### src/rtl/mc_ctrl.sv
// Multi-cycle MIPS control FSM: sequences fetch, decode, execute, memory and
// write-back, decoding datapath enables/selects from state and instruction class.
module mc_ctrl #(
  parameter bit ILLEGAL_HALT = 1'b1,
  parameter int CNT_W        = 32
) (
  input  logic             clk,
  input  logic             reset,
  input  logic [5:0]       opcode,
  input  logic [5:0]       funct,
  input  logic             zero,
  output logic             pc_we,
  output logic [1:0]       npc_sel,
  output logic             ir_we,
  output logic             rf_we,
  output logic [1:0]       rf_wa_sel,
  output logic [1:0]       rf_wd_sel,
  output logic [1:0]       alu_op,
  output logic             alu_bsel,
  output logic [1:0]       ext_op,
  output logic             dm_we,
  output logic             instr_done,
  output logic             halted,
  output logic [CNT_W-1:0] icount
);

  localparam logic [5:0] OP_RTYPE = 6'b000000;
  localparam logic [5:0] OP_J     = 6'b000010;
  localparam logic [5:0] OP_JAL   = 6'b000011;
  localparam logic [5:0] OP_BEQ   = 6'b000100;
  localparam logic [5:0] OP_ORI   = 6'b001101;
  localparam logic [5:0] OP_LUI   = 6'b001111;
  localparam logic [5:0] OP_LW    = 6'b100011;
  localparam logic [5:0] OP_SW    = 6'b101011;
  localparam logic [5:0] FN_NOP   = 6'b000000;
  localparam logic [5:0] FN_JR    = 6'b001000;
  localparam logic [5:0] FN_ADDU  = 6'b100001;
  localparam logic [5:0] FN_SUBU  = 6'b100011;

  typedef enum logic [2:0] {S_FETCH, S_DECODE, S_EXEC, S_MEM, S_WB, S_HALT} state_t;
  typedef enum logic [2:0] {C_R_ADD, C_R_SUB, C_ORI, C_LUI, C_LW, C_SW, C_BEQ} cls_t;
  typedef enum logic [2:0] {K_NOP, K_J, K_JAL, K_JR, K_EXEC, K_ILL} kind_t;

  state_t state, state_nx;
  cls_t   cls, dec_cls;
  kind_t  dec_kind;

  // NOTE: every signal assigned in an always_comb gets a default first, so no path can infer a latch.
  always_comb begin
    dec_kind = K_ILL;
    dec_cls  = C_R_ADD;
    case (opcode)
      OP_RTYPE: begin
        case (funct)
          FN_NOP:  dec_kind = K_NOP;
          FN_JR:   dec_kind = K_JR;
          FN_ADDU: begin dec_kind = K_EXEC; dec_cls = C_R_ADD; end
          FN_SUBU: begin dec_kind = K_EXEC; dec_cls = C_R_SUB; end
          default: dec_kind = K_ILL;
        endcase
      end
      OP_J:    dec_kind = K_J;
      OP_JAL:  dec_kind = K_JAL;
      OP_BEQ:  begin dec_kind = K_EXEC; dec_cls = C_BEQ; end
      OP_ORI:  begin dec_kind = K_EXEC; dec_cls = C_ORI; end
      OP_LUI:  begin dec_kind = K_EXEC; dec_cls = C_LUI; end
      OP_LW:   begin dec_kind = K_EXEC; dec_cls = C_LW;  end
      OP_SW:   begin dec_kind = K_EXEC; dec_cls = C_SW;  end
      default: dec_kind = K_ILL;
    endcase
  end

  // NOTE: sequential state uses non-blocking assignments; reset here is synchronous.
  always_ff @(posedge clk) begin
    if (reset) begin
      state  <= S_FETCH;
      cls    <= C_R_ADD;
      icount <= '0;
    end else begin
      state <= state_nx;
      if (state == S_DECODE && dec_kind == K_EXEC) cls <= dec_cls;
      if (instr_done) icount <= icount + CNT_W'(1);
    end
  end

  // Enables are only produced out of reset, so no write pulses in a reset cycle.
  always_comb begin
    state_nx   = state;
    pc_we      = 1'b0;
    npc_sel    = 2'd0;
    ir_we      = 1'b0;
    rf_we      = 1'b0;
    rf_wa_sel  = 2'd0;
    rf_wd_sel  = 2'd0;
    alu_op     = 2'd0;
    alu_bsel   = 1'b0;
    ext_op     = 2'd0;
    dm_we      = 1'b0;
    instr_done = 1'b0;
    halted     = 1'b0;
    if (!reset) begin
      case (state)
        S_FETCH: begin
          ir_we    = 1'b1;
          pc_we    = 1'b1;
          state_nx = S_DECODE;
        end
        S_DECODE: begin
          state_nx = S_FETCH;
          case (dec_kind)
            K_NOP: instr_done = 1'b1;
            K_J: begin
              pc_we = 1'b1; npc_sel = 2'd2; instr_done = 1'b1;
            end
            K_JAL: begin
              pc_we = 1'b1; npc_sel = 2'd2; rf_we = 1'b1;
              rf_wa_sel = 2'd2; rf_wd_sel = 2'd2; instr_done = 1'b1;
            end
            K_JR: begin
              pc_we = 1'b1; npc_sel = 2'd3; instr_done = 1'b1;
            end
            K_EXEC: state_nx = S_EXEC;
            default: begin
              if (ILLEGAL_HALT) state_nx = S_HALT;
              else              instr_done = 1'b1;
            end
          endcase
        end
        S_EXEC: begin
          case (cls)
            C_R_ADD: begin alu_op = 2'd0; state_nx = S_WB; end
            C_R_SUB: begin alu_op = 2'd1; state_nx = S_WB; end
            C_ORI: begin
              alu_bsel = 1'b1; ext_op = 2'd0; alu_op = 2'd2; state_nx = S_WB;
            end
            C_LUI: begin
              alu_bsel = 1'b1; ext_op = 2'd2; alu_op = 2'd3; state_nx = S_WB;
            end
            C_LW, C_SW: begin
              alu_bsel = 1'b1; ext_op = 2'd1; alu_op = 2'd0; state_nx = S_MEM;
            end
            default: begin
              alu_op = 2'd1; ext_op = 2'd1; pc_we = zero; npc_sel = 2'd1;
              instr_done = 1'b1; state_nx = S_FETCH;
            end
          endcase
        end
        S_MEM: begin
          if (cls == C_SW) begin
            dm_we = 1'b1; instr_done = 1'b1; state_nx = S_FETCH;
          end else begin
            state_nx = S_WB;
          end
        end
        S_WB: begin
          rf_we      = 1'b1;
          instr_done = 1'b1;
          state_nx   = S_FETCH;
          case (cls)
            C_R_ADD, C_R_SUB: rf_wa_sel = 2'd1;
            C_LW:             rf_wd_sel = 2'd1;
            default:          rf_wa_sel = 2'd0;
          endcase
        end
        default: halted = 1'b1;
      endcase
    end
  end

endmodule

### config.mk
export PLATFORM = asap7
export DESIGN_NAME = mc_ctrl
export DESIGN_NICKNAME = d
export VERILOG_FILES = /design/src/rtl/mc_ctrl.sv
export SDC_FILE = /design/constraint.sdc
export NUM_CORES = 1
export LEC_CHECK = 0
export ABC_AREA = 1
export BUFFER_PORTS_ARGS = -buffer_cell BUFx4_ASAP7_75t_R
export CORE_UTILIZATION = 40
export CORNER = WC
export CTS_BUF_LIST = BUFx4_ASAP7_75t_R BUFx8_ASAP7_75t_R BUFx16f_ASAP7_75t_R
export DETAILED_ROUTE_END_ITERATION = 8
export PLACE_DENSITY_LB_ADDON = 0.08
export SETUP_SLACK_MARGIN = 30.0
export SKIP_CTS_REPAIR_TIMING = 1
export SLEW_MARGIN = 20
export SYNTH_ARGS = -nofsm -noshare
export SYNTH_HDL_FRONTEND = slang
export SYNTH_SLANG_ARGS = --single-unit
### constraint.sdc
# times in ps, capacitances in fF
create_clock -name clk -period 680 [get_ports clk]
set_clock_uncertainty 5 [all_clocks]
set_input_delay 204 -clock clk [delete_from_list [all_inputs] [get_ports clk]]
set_output_delay 204 -clock clk [all_outputs]
set_load 3 [all_outputs]
### asap7_excerpts/config.mk
# From asap7/config.mk (excerpt)
# The design's config.mk overrides what is set with ?=.
export DONT_USE_CELLS          = *x1p*_ASAP7* *xp*_ASAP7*
export DONT_USE_CELLS          += SDF* ICG*
export IO_PLACER_H             ?= M4
export IO_PLACER_V             ?= M5
export MIN_ROUTING_LAYER       ?= M2
export MIN_CLK_ROUTING_LAYER   ?= M4
export MAX_ROUTING_LAYER       ?= M7
### asap7_excerpts/tech.lef
# From asap7/lef/asap7_tech_1x_201209.lef (excerpt)
LAYER M2
  TYPE ROUTING ;
  DIRECTION HORIZONTAL ;
  WIDTH 0.018 ;
  PITCH 0.045 0.036 ;
END M2
LAYER M3
  TYPE ROUTING ;
  DIRECTION VERTICAL ;
  PITCH 0.036 ;
  WIDTH 0.018 ;
END M3
LAYER M4
  TYPE ROUTING ;
  DIRECTION HORIZONTAL ;
  PITCH 0.048 ;
  WIDTH 0.024 ;
END M4
LAYER M5
  TYPE ROUTING ;
  DIRECTION VERTICAL ;
  PITCH 0.048 ;
  WIDTH 0.024 ;
END M5
LAYER M6
  TYPE ROUTING ;
  DIRECTION HORIZONTAL ;
  PITCH 0.064 ;
  WIDTH 0.032 ;
END M6
LAYER M7
  TYPE ROUTING ;
  DIRECTION VERTICAL ;
  PITCH 0.064 ;
  WIDTH 0.032 ;
  TYPE ROUTING ;
  DIRECTION VERTICAL ;
END M7
# From asap7/lef/asap7sc7p5t_28_R_1x_220121a.lef (excerpt)
SITE asap7sc7p5t
  CLASS CORE ;
  SIZE 0.054 BY 0.270 ;
END asap7sc7p5t
### asap7_excerpts/setRC.tcl
# From asap7/setRC.tcl (excerpt)
# kohm/um and fF/um, for estimates until the routed wires are extracted.
set_layer_rc -layer M2 -resistance 4.62311E-02 -capacitance 1.84542E-01
set_layer_rc -layer M3 -resistance 3.63251E-02 -capacitance 1.53955E-01
set_layer_rc -layer M4 -resistance 2.03083E-02 -capacitance 1.89434E-01
set_layer_rc -layer M5 -resistance 1.93005E-02 -capacitance 1.71593E-01
set_layer_rc -layer M6 -resistance 1.18619E-02 -capacitance 1.76146E-01
set_layer_rc -layer M7 -resistance 1.25311E-02 -capacitance 1.47030E-01
set_wire_rc -signal -resistance 3.23151E-02 -capacitance 1.73323E-01
set_wire_rc -clock -resistance 5.13971E-02 -capacitance 1.44549E-01
### asap7_excerpts/cells.lib
/* Parts of the Liberty data used for synthesis and timing (excerpt, values as in the source).
   Cells: for some kinds of gate, the type with the most total area after synthesis (run 1). Some
   cells of the worst setup path after synthesis (run 1) are included. Some of that path's arcs have
   their delay table, in full. All files have the units and conditions of the first. Everything else
   is left out. */
/* asap7/lib/NLDM/asap7sc7p5t_AO_RVT_SS_nldm_211120.lib.gz */
library (asap7sc7p5t_AO_RVT_SS_nldm_211120) {
  delay_model : table_lookup;
  capacitive_load_unit (1,ff);
  leakage_power_unit : "1pW";
  time_unit : "1ps";
  voltage_unit : "1V";
  input_threshold_pct_fall : 50;
  input_threshold_pct_rise : 50;
  nom_temperature : 100;
  nom_voltage : 0.63;
  output_threshold_pct_fall : 50;
  output_threshold_pct_rise : 50;
  slew_lower_threshold_pct_fall : 10;
  slew_lower_threshold_pct_rise : 10;
  slew_upper_threshold_pct_fall : 90;
  slew_upper_threshold_pct_rise : 90;
  operating_conditions (PVT_0P63V_100C) {
    process : 1;
    temperature : 100;
    voltage : 0.63;
  }
  cell (AOI21x1_ASAP7_75t_R) {
    area : 0.11664;
    leakage_power () {
      value : 1808.77;
    }
    pin (Y) {
      direction : output;
      function : "(!A1 * !B) + (!A2 * !B)";
    }
    pin (A1) {
      direction : input;
      capacitance : 1.02945;
    }
    pin (A2) {
      direction : input;
      capacitance : 0.885352;
    }
    pin (B) {
      direction : input;
      capacitance : 1.06635;
    }
  }
}
/* asap7/lib/NLDM/asap7sc7p5t_INVBUF_RVT_SS_nldm_220122.lib.gz */
library (asap7sc7p5t_INVBUF_RVT_SS_nldm_211120) {
  lu_table_template (delay_template_7x7_x1) {
    variable_1 : input_net_transition;
    variable_2 : total_output_net_capacitance;
  }
  cell (INVx1_ASAP7_75t_R) {
    area : 0.04374;
    leakage_power () {
      value : 707.158;
    }
    pin (Y) {
      direction : output;
      function : "!A";
      timing () {
        related_pin : "A";
        timing_sense : negative_unate;
        timing_type : combinational;
        cell_fall (delay_template_7x7_x1) {
          index_1 ("5, 10, 20, 40, 80, 160, 320");
          index_2 ("0.72, 1.44, 2.88, 5.76, 11.52, 23.04, 46.08");
          values ( \
            "8.10077, 11.6397, 18.61, 32.5206, 60.4052, 116.053, 227.272", \
            "10.0385, 13.475, 20.5114, 34.4091, 62.2385, 117.783, 229.035", \
            "13.3213, 17.2632, 24.2587, 38.2193, 66.037, 121.527, 232.688", \
            "17.9629, 23.5335, 31.9242, 45.8725, 73.6283, 129.002, 240.03", \
            "24.2246, 32.2549, 44.0278, 61.344, 89.3587, 144.255, 254.776", \
            "32.7812, 43.8698, 60.0924, 84.6722, 119.795, 176.055, 286.655", \
            "43.8774, 59.4999, 82.2933, 116.631, 166.354, 236.966, 349.355" \
          );
        }
      }
    }
    pin (A) {
      direction : input;
      capacitance : 0.578766;
    }
  }
}
/* asap7/lib/NLDM/asap7sc7p5t_SEQ_RVT_SS_nldm_220123.lib */
library (asap7sc7p5t_SEQ_RVT_SS_nldm_220123) {
  cell (DFFHQNx1_ASAP7_75t_R) {
    area : 0.2916;
    leakage_power () {
      value : 3148.24;
    }
    pin (QN) {
      direction : output;
      function : "IQN";
    }
    pin (CLK) {
      direction : input;
      capacitance : 0.446638;
    }
    pin (D) {
      direction : input;
      capacitance : 0.524726;
    }
    ff (IQN,IQNN) {
      clocked_on : "CLK";
      next_state : "!D";
    }
  }
}
/* asap7/lib/NLDM/asap7sc7p5t_SIMPLE_RVT_SS_nldm_211120.lib.gz */
library (asap7sc7p5t_SIMPLE_RVT_SS_nldm_211120) {
  lu_table_template (delay_template_7x7_x1) {
    variable_1 : input_net_transition;
    variable_2 : total_output_net_capacitance;
  }
  cell (NAND2x1_ASAP7_75t_R) {
    area : 0.08748;
    leakage_power () {
      value : 1019.9;
    }
    pin (Y) {
      direction : output;
      function : "(!A) + (!B)";
      timing () {
        related_pin : "B";
        timing_sense : negative_unate;
        timing_type : combinational;
        cell_fall (delay_template_7x7_x1) {
          index_1 ("5, 10, 20, 40, 80, 160, 320");
          index_2 ("0.72, 1.44, 2.88, 5.76, 11.52, 23.04, 46.08");
          values ( \
            "9.04854, 12.295, 18.7377, 31.3295, 56.5121, 106.926, 207.685", \
            "10.6959, 13.9157, 20.2713, 32.9274, 58.1465, 108.504, 209.284", \
            "13.6523, 17.3212, 23.6727, 36.3268, 61.5266, 111.892, 212.49", \
            "17.6222, 22.6604, 30.5918, 43.5317, 68.4885, 118.522, 219.377", \
            "22.5577, 29.4689, 40.4363, 56.6554, 82.4762, 132.469, 232.882", \
            "28.3729, 38.0318, 53.0942, 75.6394, 108.877, 159.779, 261.03", \
            "34.65, 47.8183, 68.7592, 99.8869, 144.873, 213.552, 318.866" \
          );
        }
      }
    }
    pin (A) {
      direction : input;
      capacitance : 0.924899;
    }
    pin (B) {
      direction : input;
      capacitance : 0.924444;
    }
  }
  cell (NOR2x1_ASAP7_75t_R) {
    area : 0.08748;
    leakage_power () {
      value : 1352.53;
    }
    pin (Y) {
      direction : output;
      function : "(!A * !B)";
      timing () {
        related_pin : "A";
        timing_sense : negative_unate;
        timing_type : combinational;
        cell_fall (delay_template_7x7_x1) {
          index_1 ("5, 10, 20, 40, 80, 160, 320");
          index_2 ("0.72, 1.44, 2.88, 5.76, 11.52, 23.04, 46.08");
          values ( \
            "12.0386, 15.6286, 22.8026, 36.8278, 64.767, 120.513, 231.886", \
            "13.7228, 17.4208, 24.5666, 38.6405, 66.4963, 122.243, 233.643", \
            "17.4058, 21.118, 28.2535, 42.3532, 70.3399, 125.952, 237.205", \
            "23.6587, 28.3449, 35.9602, 49.8647, 77.89, 133.478, 244.721", \
            "32.5823, 38.8807, 49.1963, 65.5221, 93.3472, 148.663, 259.699", \
            "45.3184, 54.0087, 68.5181, 90.6727, 124.382, 180.645, 290.304", \
            "63.9678, 75.7201, 95.4401, 126.185, 173.026, 242.659, 353.637" \
          );
        }
      }
    }
    pin (A) {
      direction : input;
      capacitance : 0.940205;
    }
    pin (B) {
      direction : input;
      capacitance : 0.955654;
    }
  }
}
# Word level (Yosys, flattened, before mapping)

Cells that the tools add are included.

Add/sub/neg operators: 1
Multipliers: 0
Div/mod/pow operators: 0
Magnitude comparators: 0
Equality and inequality tests: 23
Shift-type cells: 0
Mux-type cells: 46
Bitwise operators: 0
Reductions and logical operators: 20

Operators with widths:

| operator                                                        | count |
|---|---|
| 32-bit by 1-bit adder with 32-bit output, second input constant | 1 |
| 6-bit == test, second input constant                            | 4 |
| 1-bit two-way mux                                               | 22 |
| 2-bit case mux with 2 select lines                              | 5 |
| 3-bit by 2-bit == test with 1-bit output, second input constant | 6 |
| 6-bit by 4-bit == test with 1-bit output, second input constant | 3 |
| 3-bit case mux with 6 select lines                              | 1 |
| 2-bit two-way mux                                               | 8 |
| 3-bit case mux with 5 select lines                              | 1 |
| 3-bit == test, second input constant                            | 4 |
| 6-bit by 2-bit == test with 1-bit output, second input constant | 2 |
| 6-bit zero test                                                 | 2 |
| 3-bit case mux with 2 select lines                              | 2 |
| 3-bit case mux with 4 select lines                              | 1 |
| 4-bit OR reduction                                              | 3 |
| 5-bit OR reduction                                              | 2 |
| 3-bit by 1-bit == test with 1-bit output, second input constant | 3 |
| 3-bit zero test                                                 | 3 |
| 3-bit case mux with 3 select lines                              | 1 |
| 3-bit OR reduction                                              | 3 |
| 2-bit OR reduction                                              | 4 |
| 6-bit by 3-bit == test with 1-bit output, second input constant | 1 |
| 2-bit case mux with 3 select lines                              | 1 |
| 6-bit OR reduction                                              | 1 |
| other kinds (6)                                                 | 6 |

Flip-flop bits (word level): 38
Bits in latches: 0
Bits in writable memories: 0
ROM bits: 0
Input bits: 15
Output and inout port bits: 49
Word-level logic and storage cells: 93
Memories kept: 0

# Depth between registers and ports, before layout

Gate-level depths: netlist (run 1).

Depth after elaboration: 9
Depth in mapped cells: 11

# Least setup slack after synthesis (run 1)

OpenSTA, ideal clock, no wires.

Path type: input -> output
Start point: input opcode[4]
End point: output npc_sel[1]
Data arrival time: 463.0 ps
Setup slack: 8.0 ps
Stages on the path: 8
Path through: NOR2x2 > INVx1 > OR3x1 > NAND2x1 > NOR2x1 > NOR2x1 > NAND2x1 > AND2x2

Longest elaborated chain between the ends: 8
Elaborated cells on any way between the ends: 17
Classes of those cells: eq/ne (10); mux (4); reduce/logical (3)

Ends and longest elaborated chain:

| item                                                                                                        | line | RTL |
|---|---|---|
| start: declaration                                                                                          | 9    | `input logic [5:0] opcode,` |
| 6-bit == test, or another cell as far along                                                                 | 52   | `case (opcode)` |
| 5-bit OR reduction (no source line)                                                                         | n/a  |  |
| 3-bit case mux with 4 select lines (*)                                                                      | 52   |  |
| 3-bit by 2-bit == test with 1-bit output / 3-bit by 1-bit == test with 1-bit output (equally long branches) | 110  | `case (dec_kind)` |
| 2-bit OR reduction (no source line)                                                                         | n/a  |  |
| 2-bit case mux with 2 select lines (*)                                                                      | 110  |  |
| 2-bit case mux with 2 select lines (*)                                                                      | 102  | `case (state)` |
| 2-bit two-way mux (*)                                                                                       | 101  | `if (!reset) begin` |
| end: declaration                                                                                            | 13   | `output logic [1:0] npc_sel,` |

Every way passes the cells marked *; elsewhere a longest branch is shown, timed or not.

# Worst setup path after layout (run 1)

Start point: input opcode[2]
End point: output rf_we

Longest elaborated chain between the ends: 7
Elaborated cells on any way between the ends: 14
Classes of those cells: eq/ne (8); mux (4); reduce/logical (2)

Ends and longest elaborated chain:

| item                                         | line | RTL |
|---|---|---|
| 6-bit == test, or another cell as far along  | 52   |  |
| 5-bit OR reduction (no source line)          | n/a  |  |
| 3-bit case mux with 4 select lines (*)       | 52   |  |
| 3-bit by 2-bit == test with 1-bit output (*) | 110  |  |
| 1-bit two-way mux (*)                        | 110  |  |
| 1-bit case mux with 2 select lines (*)       | 102  |  |
| 1-bit two-way mux (*)                        | 101  |  |
| end: declaration                             | 15   | `output logic rf_we,` |

Marked as above.

# Use of the excerpt's cells after synthesis (run 1)

Instances and area:

| cell type                     | count | area (um^2) |
|---|---|---|
| DFFHQNx1                      | 38    | 11.081 |
| AOI21x1                       | 47    | 5.482 |
| NAND2x1                       | 62    | 5.424 |
| NOR2x1                        | 47    | 4.112 |
| INVx1                         | 64    | 2.799 |
| types not in the excerpt (25) | 150   | 16.869 |
| total                         | 408   | 45.767 |

# Slew, load and delay along the worst setup path after synthesis (run 1)

OpenSTA, ideal clock, no wires.

Path type: input -> output
Arrival at the input port: 204.0 ps

Arcs:

| cell type | arc    | edge in and out | input slew (ps) | fanout | load capacitance (fF) | cell delay (ps) |
|---|---|---|---|---|---|---|
| NOR2x2    | A to Y | fall to rise    | 0.0             | 3      | 2.71                  | 16.3 |
| INVx1     | A to Y | rise to fall    | 26.3            | 4      | 3.10                  | 27.7 |
| OR3x1     | A to Y | fall to fall    | 35.4            | 2      | 2.06                  | 56.9 |
| NAND2x1   | A to Y | fall to rise    | 32.1            | 1      | 0.91                  | 25.8 |
| NOR2x1    | A to Y | rise to fall    | 28.0            | 2      | 2.19                  | 27.8 |
| NOR2x1    | B to Y | fall to rise    | 32.6            | 1      | 0.92                  | 20.7 |
| NAND2x1   | B to Y | rise to fall    | 26.1            | 6      | 4.92                  | 34.8 |
| AND2x2    | B to Y | fall to fall    | 51.1            | 1      | 3.00                  | 49.1 |

Data arrival time: 463.0 ps
Required time: 471.0 ps
Setup slack: 8.0 ps

==> flow_metrics.env, run 1 <==
export IMPL_rsz0062_at_grt="yes"
export IMPL_grt_pass1_vias=3467
export IMPL_drc=0
export IMPL_wl_m3_microns=437
export IMPL_grt_usage_pct=7.32
export IMPL_drive_above_1_share_pct=34.9
export IMPL_start_kind="input port"
export IMPL_start_util_pct=40.9
export IMPL_crit_cells=10
export IMPL_drt_iter0_drc=48
export IMPL_min_path_type="flop to flop"
export IMPL_slowest_stage="AO21x2"
export IMPL_yosysMostFrequentCell="INVx1"
export IMPL_total_power_uw=146
export IMPL_reg2regPathDepth=11
export IMPL_grt_max_degree=33
export IMPL_finalCriticalPeriod_ps=684
export IMPL_clock_latency_ps=84
export IMPL_via_count=3466
export IMPL_r2r_start="state[1]"
export IMPL_antenna_cells=0
export IMPL_p_seq_share_pct=39.3
export IMPL_async_reset_ff_share_pct=0
export IMPL_worst_pin_slew_ps=163
export IMPL_fin_cells=579
export IMPL_critical_path_buf_inv_count=3
export IMPL_cap_viol_max_count=0
export IMPL_h_tree_depth=2
export IMPL_violations="negative setup slack"
export IMPL_internal_power_uw=95.6
export IMPL_synthDominantCellAreaShare_pct=24.2
export IMPL_clockBufferDepth=2
export IMPL_status="complete, but fails checks"
export IMPL_post_place_cells=563
export IMPL_routedWlPerCell_microns=1.61
export IMPL_core_sq_um=112
export IMPL_fp_row_count=39
export IMPL_postLayoutSetupSlackWorst_ps=-3.52
export IMPL_cts_buffers=5
export IMPL_die_width_microns=12.7
export IMPL_cts_sinks=38
export IMPL_path_class="input port to output pin"
export IMPL_synth_avg_cell_area_sq_um=0.112
export IMPL_critPathCaptureType="output pin"
export IMPL_worst_ep_arrival_time_ps=475
export IMPL_synth_area_leaders="DFFHQNx1 24%, AOI21x1 12%, NAND2x1 12%, NOR2x1 9.0%, INVx1 6.1%"
export IMPL_grt_ovfl_total=0
export IMPL_p_sw_share_pct=33.9
export IMPL_nNetsFinal=515
export IMPL_power_density_mw_per_mm2=2480
export IMPL_path_max_fanout=3
export IMPL_synthDistinctLibCells=30
export IMPL_cts_root_buf="BUFx4"
export IMPL_fmax_mhz=1460
export IMPL_die_area_sq_um=161
export IMPL_ff2ff_setup_slack_ps=142
export IMPL_synthesis_area_sq_um=45.8
export IMPL_tritoncts="built"
export IMPL_synth_net_count=423
export IMPL_critPathCapture="rf_we"
export IMPL_hold_violations=0
export IMPL_first_pass_iters=2
export IMPL_finalSetupViolations=3
export IMPL_yosysSeqAreaShare_pct=24.2
export IMPL_wl_microns=931
export IMPL_slew_viol_final=0
export IMPL_wl_m4_microns=63
export IMPL_synth_seq_cells=38
export IMPL_timing_final_crit_share_pct=101
export IMPL_wl_m2_microns=403
export IMPL_netlist_top_cells_count="64 x INVx1, 62 x NAND2x1, 47 x AOI21x1, 47 x NOR2x1, 38 x DFFHQNx1"
export IMPL_vias_per_cell=5.99
export IMPL_topRoutingLayerUsed="M5"
export IMPL_switchingPower_uw=49.4
export IMPL_ios=64
export IMPL_worstSetupStartpoint="opcode[2]"
export IMPL_yosysWarningCount=1
export IMPL_clk_pin_slew_ps=38
export IMPL_syn_inst=408
export IMPL_hpwl_microns=732
export IMPL_gp_congestion=0.542
export IMPL_grt_pass1_wl_microns=1560
export IMPL_power_leakage_nw=889
export IMPL_comb_power_share_pct=32.1
export IMPL_path_cells="BUFx12f > NOR2x2 > NAND2x2 > AO21x2 > BUFx6f > NOR2x2 > NAND2x2 > NOR2x2 > AO21x1 > BUFx6f"
export IMPL_ant_nets=0
export IMPL_yosys_area_top_type="DFFHQNx1"
export IMPL_required_ps=471
export IMPL_die_y_microns=12.7
export IMPL_cp_top_family="simple AND/OR/NAND/NOR gates"
export IMPL_port_buffers=63
export IMPL_rr_endpoint="icount[9]"
export IMPL_crit_top_cell="NOR2x2"
export IMPL_irDropWorstVdd_mv=1.17
export IMPL_synthFlopType="DFFHQNx1"
export IMPL_min_from="icount[1]"
export IMPL_nFillCells=683
export IMPL_slowest_delay_ps=48
export IMPL_maxSlewHeadroom_pct=49.2
export IMPL_area_growth_pct=28.4
export IMPL_clock_power_share_pct=28.5
export IMPL_tns_ps=-8.88
[flip-flops by register name, summed over array words and instances, names as in the netlist]
name and flops:
cls 3, state 3, icount 32
[through the flow]
stage	util [%]	hold slack (ps)	instance area (sq um)	worst slack, ps
after floorplan	-	77.3	46.4	23.8
after global placement	49.9	80.7	55.9	-33.9
after detailed placement	49.9	81.3	55.9	-34.6
after CTS	50.8	81.6	56.9	-37.0
after global routing	52.5	83.4	58.8	-14.1
final	52.5	81.0	58.8	-3.52
[layout make-up]
class                   instances  area (sq um)  share of cell area, %
multi-input cells             290          31.3                   53.2
flip-flops and latches         38          11.1                   18.8
repair buffers                 97          9.94                   16.9
inverters                      68          3.15                   5.36
well taps                      78          2.27                   3.87
clock buffers                   7          1.01                   1.71
clock inverters                 1        0.0583                 0.0992
[cell families after synthesis]
family	Yosys count	synth area share [%]
compound gates	86	21.5
xor+xnor	15	5.26
buf+inv	80	9.30
flops	38	24.2
simple gates	189	39.7
[layout by cell type (no fill, tap or decap), types with 4 or more instances in the layout]
cell type / n
NAND2x1: 60
INVx1: 58
BUFx4: 52
AOI21x1: 47
NOR2x1: 42
DFFHQNx1: 38
BUFx2: 29
AND3x1: 27
AND2x2: 19
OAI21x1: 17
XOR2x2: 15
BUFx6f: 11
AO21x1: 10
INVx2: 9
NOR2x2: 8
NAND3x1: 8
BUFx4f: 7
NAND2x2: 5
OA21x2: 5
NOR3x1: 5
OR3x1: 4
AND4x1: 4
[power by group through the flow]
stage                     clock network [mW]  logic (mW)  registers, mW
final                                 0.0416      0.0469         0.0574
after global routing                  0.0441      0.0493         0.0575
after CTS                             0.0423      0.0448         0.0573
after detailed placement                   0      0.0446         0.0595
after global placement                     0      0.0447         0.0595
after floorplan                            0      0.0344         0.0593
[how the worst min path moves through the flow]
| stage | endpoint | slack, ps | cells past startpoint |
|---|---|---|---|
| detailed placement | icount[1] | 81 | 1 |
| global placement | icount[1] | 81 | 1 |
| CTS | icount[1] | 82 | 1 |
| finish | icount[1] | 81 | 1 |
| global route | icount[1] | 83 | 1 |
| floorplan | icount[1] | 77 | 1 |
[routing by layer]
layer  up-vias  global-route usage [%]
M7           -                       0
M6           0                       0
M5           0                    2.12
M4          41                    2.86
M3         118                    13.9
M2        1833                    16.9
M1        1474                       -
Note: power is estimated with default switching activity, not from simulation.
==> run 2: changes to the inputs <==
Settings changed: REMOVE_ABC_BUFFERS from default to 1.
==> flow_metrics.env, run 2 (synthesis results as in run 1) <==
export IMPL_status="complete, no violations"
export IMPL_cts_sinks=38
export IMPL_start_kind="input port"
export IMPL_worstSetupStartpoint="opcode[5]"
export IMPL_ios=64
export IMPL_vias_per_cell=6.07
export IMPL_reg2regPathDepth=9
export IMPL_r2r_start="state[0]"
export IMPL_hpwl_microns=747
export IMPL_via_count=3483
export IMPL_worst_ep_arrival_time_ps=470
export IMPL_maxSlewHeadroom_pct=40.9
export IMPL_grt_pass1_wl_microns=1520
export IMPL_finalCriticalPeriod_ps=679
export IMPL_first_pass_iters=2
export IMPL_drt_iter0_drc=41
export IMPL_tns_ps=0
export IMPL_fin_cells=574
export IMPL_min_from="icount[2]"
export IMPL_path_max_fanout=3
export IMPL_port_buffers=63
export IMPL_wl_microns=938
export IMPL_grt_max_degree=24
export IMPL_power_leakage_nw=862
export IMPL_wl_m3_microns=479
export IMPL_routedWlPerCell_microns=1.63
export IMPL_slew_viol_final=0
export IMPL_ff2ff_setup_slack_ps=129
export IMPL_rsz0062_at_grt="yes"
export IMPL_finalSetupViolations=0
export IMPL_final_cell_mix="61 x NAND2x1, 56 x INVx1, 54 x BUFx4"
export IMPL_cts_buffers=5
export IMPL_post_place_cells=563
export IMPL_hold_violations=0
export IMPL_final_common_cell="NAND2x1"
export IMPL_place_ws_ps=-26.7
export IMPL_die_area_sq_um=161
export IMPL_min_delay_path_depth=1
export IMPL_path_class="input port to output pin"
export IMPL_critPathCaptureType="output pin"
export IMPL_ant_nets=0
export IMPL_drive_above_1_share_pct=34.1
export IMPL_drc=0
export IMPL_largestRegisters="icount: 32 flops, cls: 3 flops, state: 3 flops"
export IMPL_cts_root_buf="BUFx4"
export IMPL_die_width_microns=12.7
export IMPL_grt_usage_pct=7.08
export IMPL_final_util_pct=51.4
export IMPL_largest_reg_flops=32
export IMPL_required_ps=471
export IMPL_fmax_mhz=1470
export IMPL_start_util_pct=40.9
export IMPL_gp_congestion=0.539
export IMPL_h_tree_depth=2
export IMPL_min_path_type="flop to flop"
export IMPL_die_y_microns=12.7
export IMPL_grt_ovfl_total=0
export IMPL_area_growth_pct=25.9
export IMPL_seq_area_sq_um=11.1
export IMPL_clk_pin_slew_ps=33
export IMPL_clockBufferDepth=2
export IMPL_nNetsFinal=511
export IMPL_fp_row_count=39
export IMPL_core_sq_um=112
export IMPL_wl_m4_microns=55
export IMPL_cap_viol_max_count=0
export IMPL_power_density_mw_per_mm2=2310
export IMPL_antenna_cells=0
export IMPL_total_power_uw=133
export IMPL_wl_m2_microns=370
export IMPL_nFillCells=671
export IMPL_worst_pin_slew_ps=189
export IMPL_grt_pass1_vias=3456
export IMPL_irDropWorstVdd_mv=1.20
export IMPL_timing_final_crit_share_pct=99.9
export IMPL_tritoncts="built"
export IMPL_postLayoutSetupSlackWorst_ps=0.928
export IMPL_clock_latency_ps=80
export IMPL_multi_input_area_sq_um=31.0
export IMPL_regMostFlops="icount"
[run 2: changes by cell type in the layout (fill, tap and decap cells not counted), sizes merged]
cell,previous run,this run
BUF,104,100
INV,69,68
[run 2: final timing paths]
| path | end |
|---|---|
| setup / recovery | npc_sel[1] |
| setup reg to reg | icount[16] |
| hold reg to reg | icount[2] |
| hold / removal | icount[2] |
[run 2: critical path: stages]
cell and delay (ps):
BUFx12f 20, NOR2x2 25, NAND2x2 20, AO21x2 50
NAND2x1 25, NOR2x1 23, NOR2x1 21, NAND2x1 18
AND2x2 34, BUFx6f 27
[run 2: through the flow]
stage | hold slack (ps) | instance area (sq um)
after floorplan | 77.2 | 44.6
after global placement | 81.6 | 55.2
after detailed placement | 82.0 | 55.2
after CTS | 82.4 | 55.9
after global routing | 85.1 | 57.6
final | 81.9 | 57.6
[run 2: power breakdown]
| part | switching [mW] | internal [mW] |
|---|---|---|
| registers | 0.00225 | 0.0552 |
| clock network | 0.0168 | 0.0145 |
| logic | 0.0269 | 0.0164 |
[run 2: area by class of cell]
cell class                 instances  share of cell area, %
sequential                        38                   19.2
clock buffer                       7                   1.24
multi-input combinational        290                   53.8
inverter                          68                   5.49
timing repair buffer              93                   16.3
tap                               78                   3.95
[run 2: metal layers]
layer / up-vias / share of wire, % / global-route usage [%]
M7: - / 0 / 0
M6: 0 / 0 / 0
M5: 0 / 3.4 / 1.71
M4: 44 / 5.9 / 2.56
M3: 132 / 51 / 14.9
M2: 1841 / 39 / 15.1
M1: 1466 / - / -
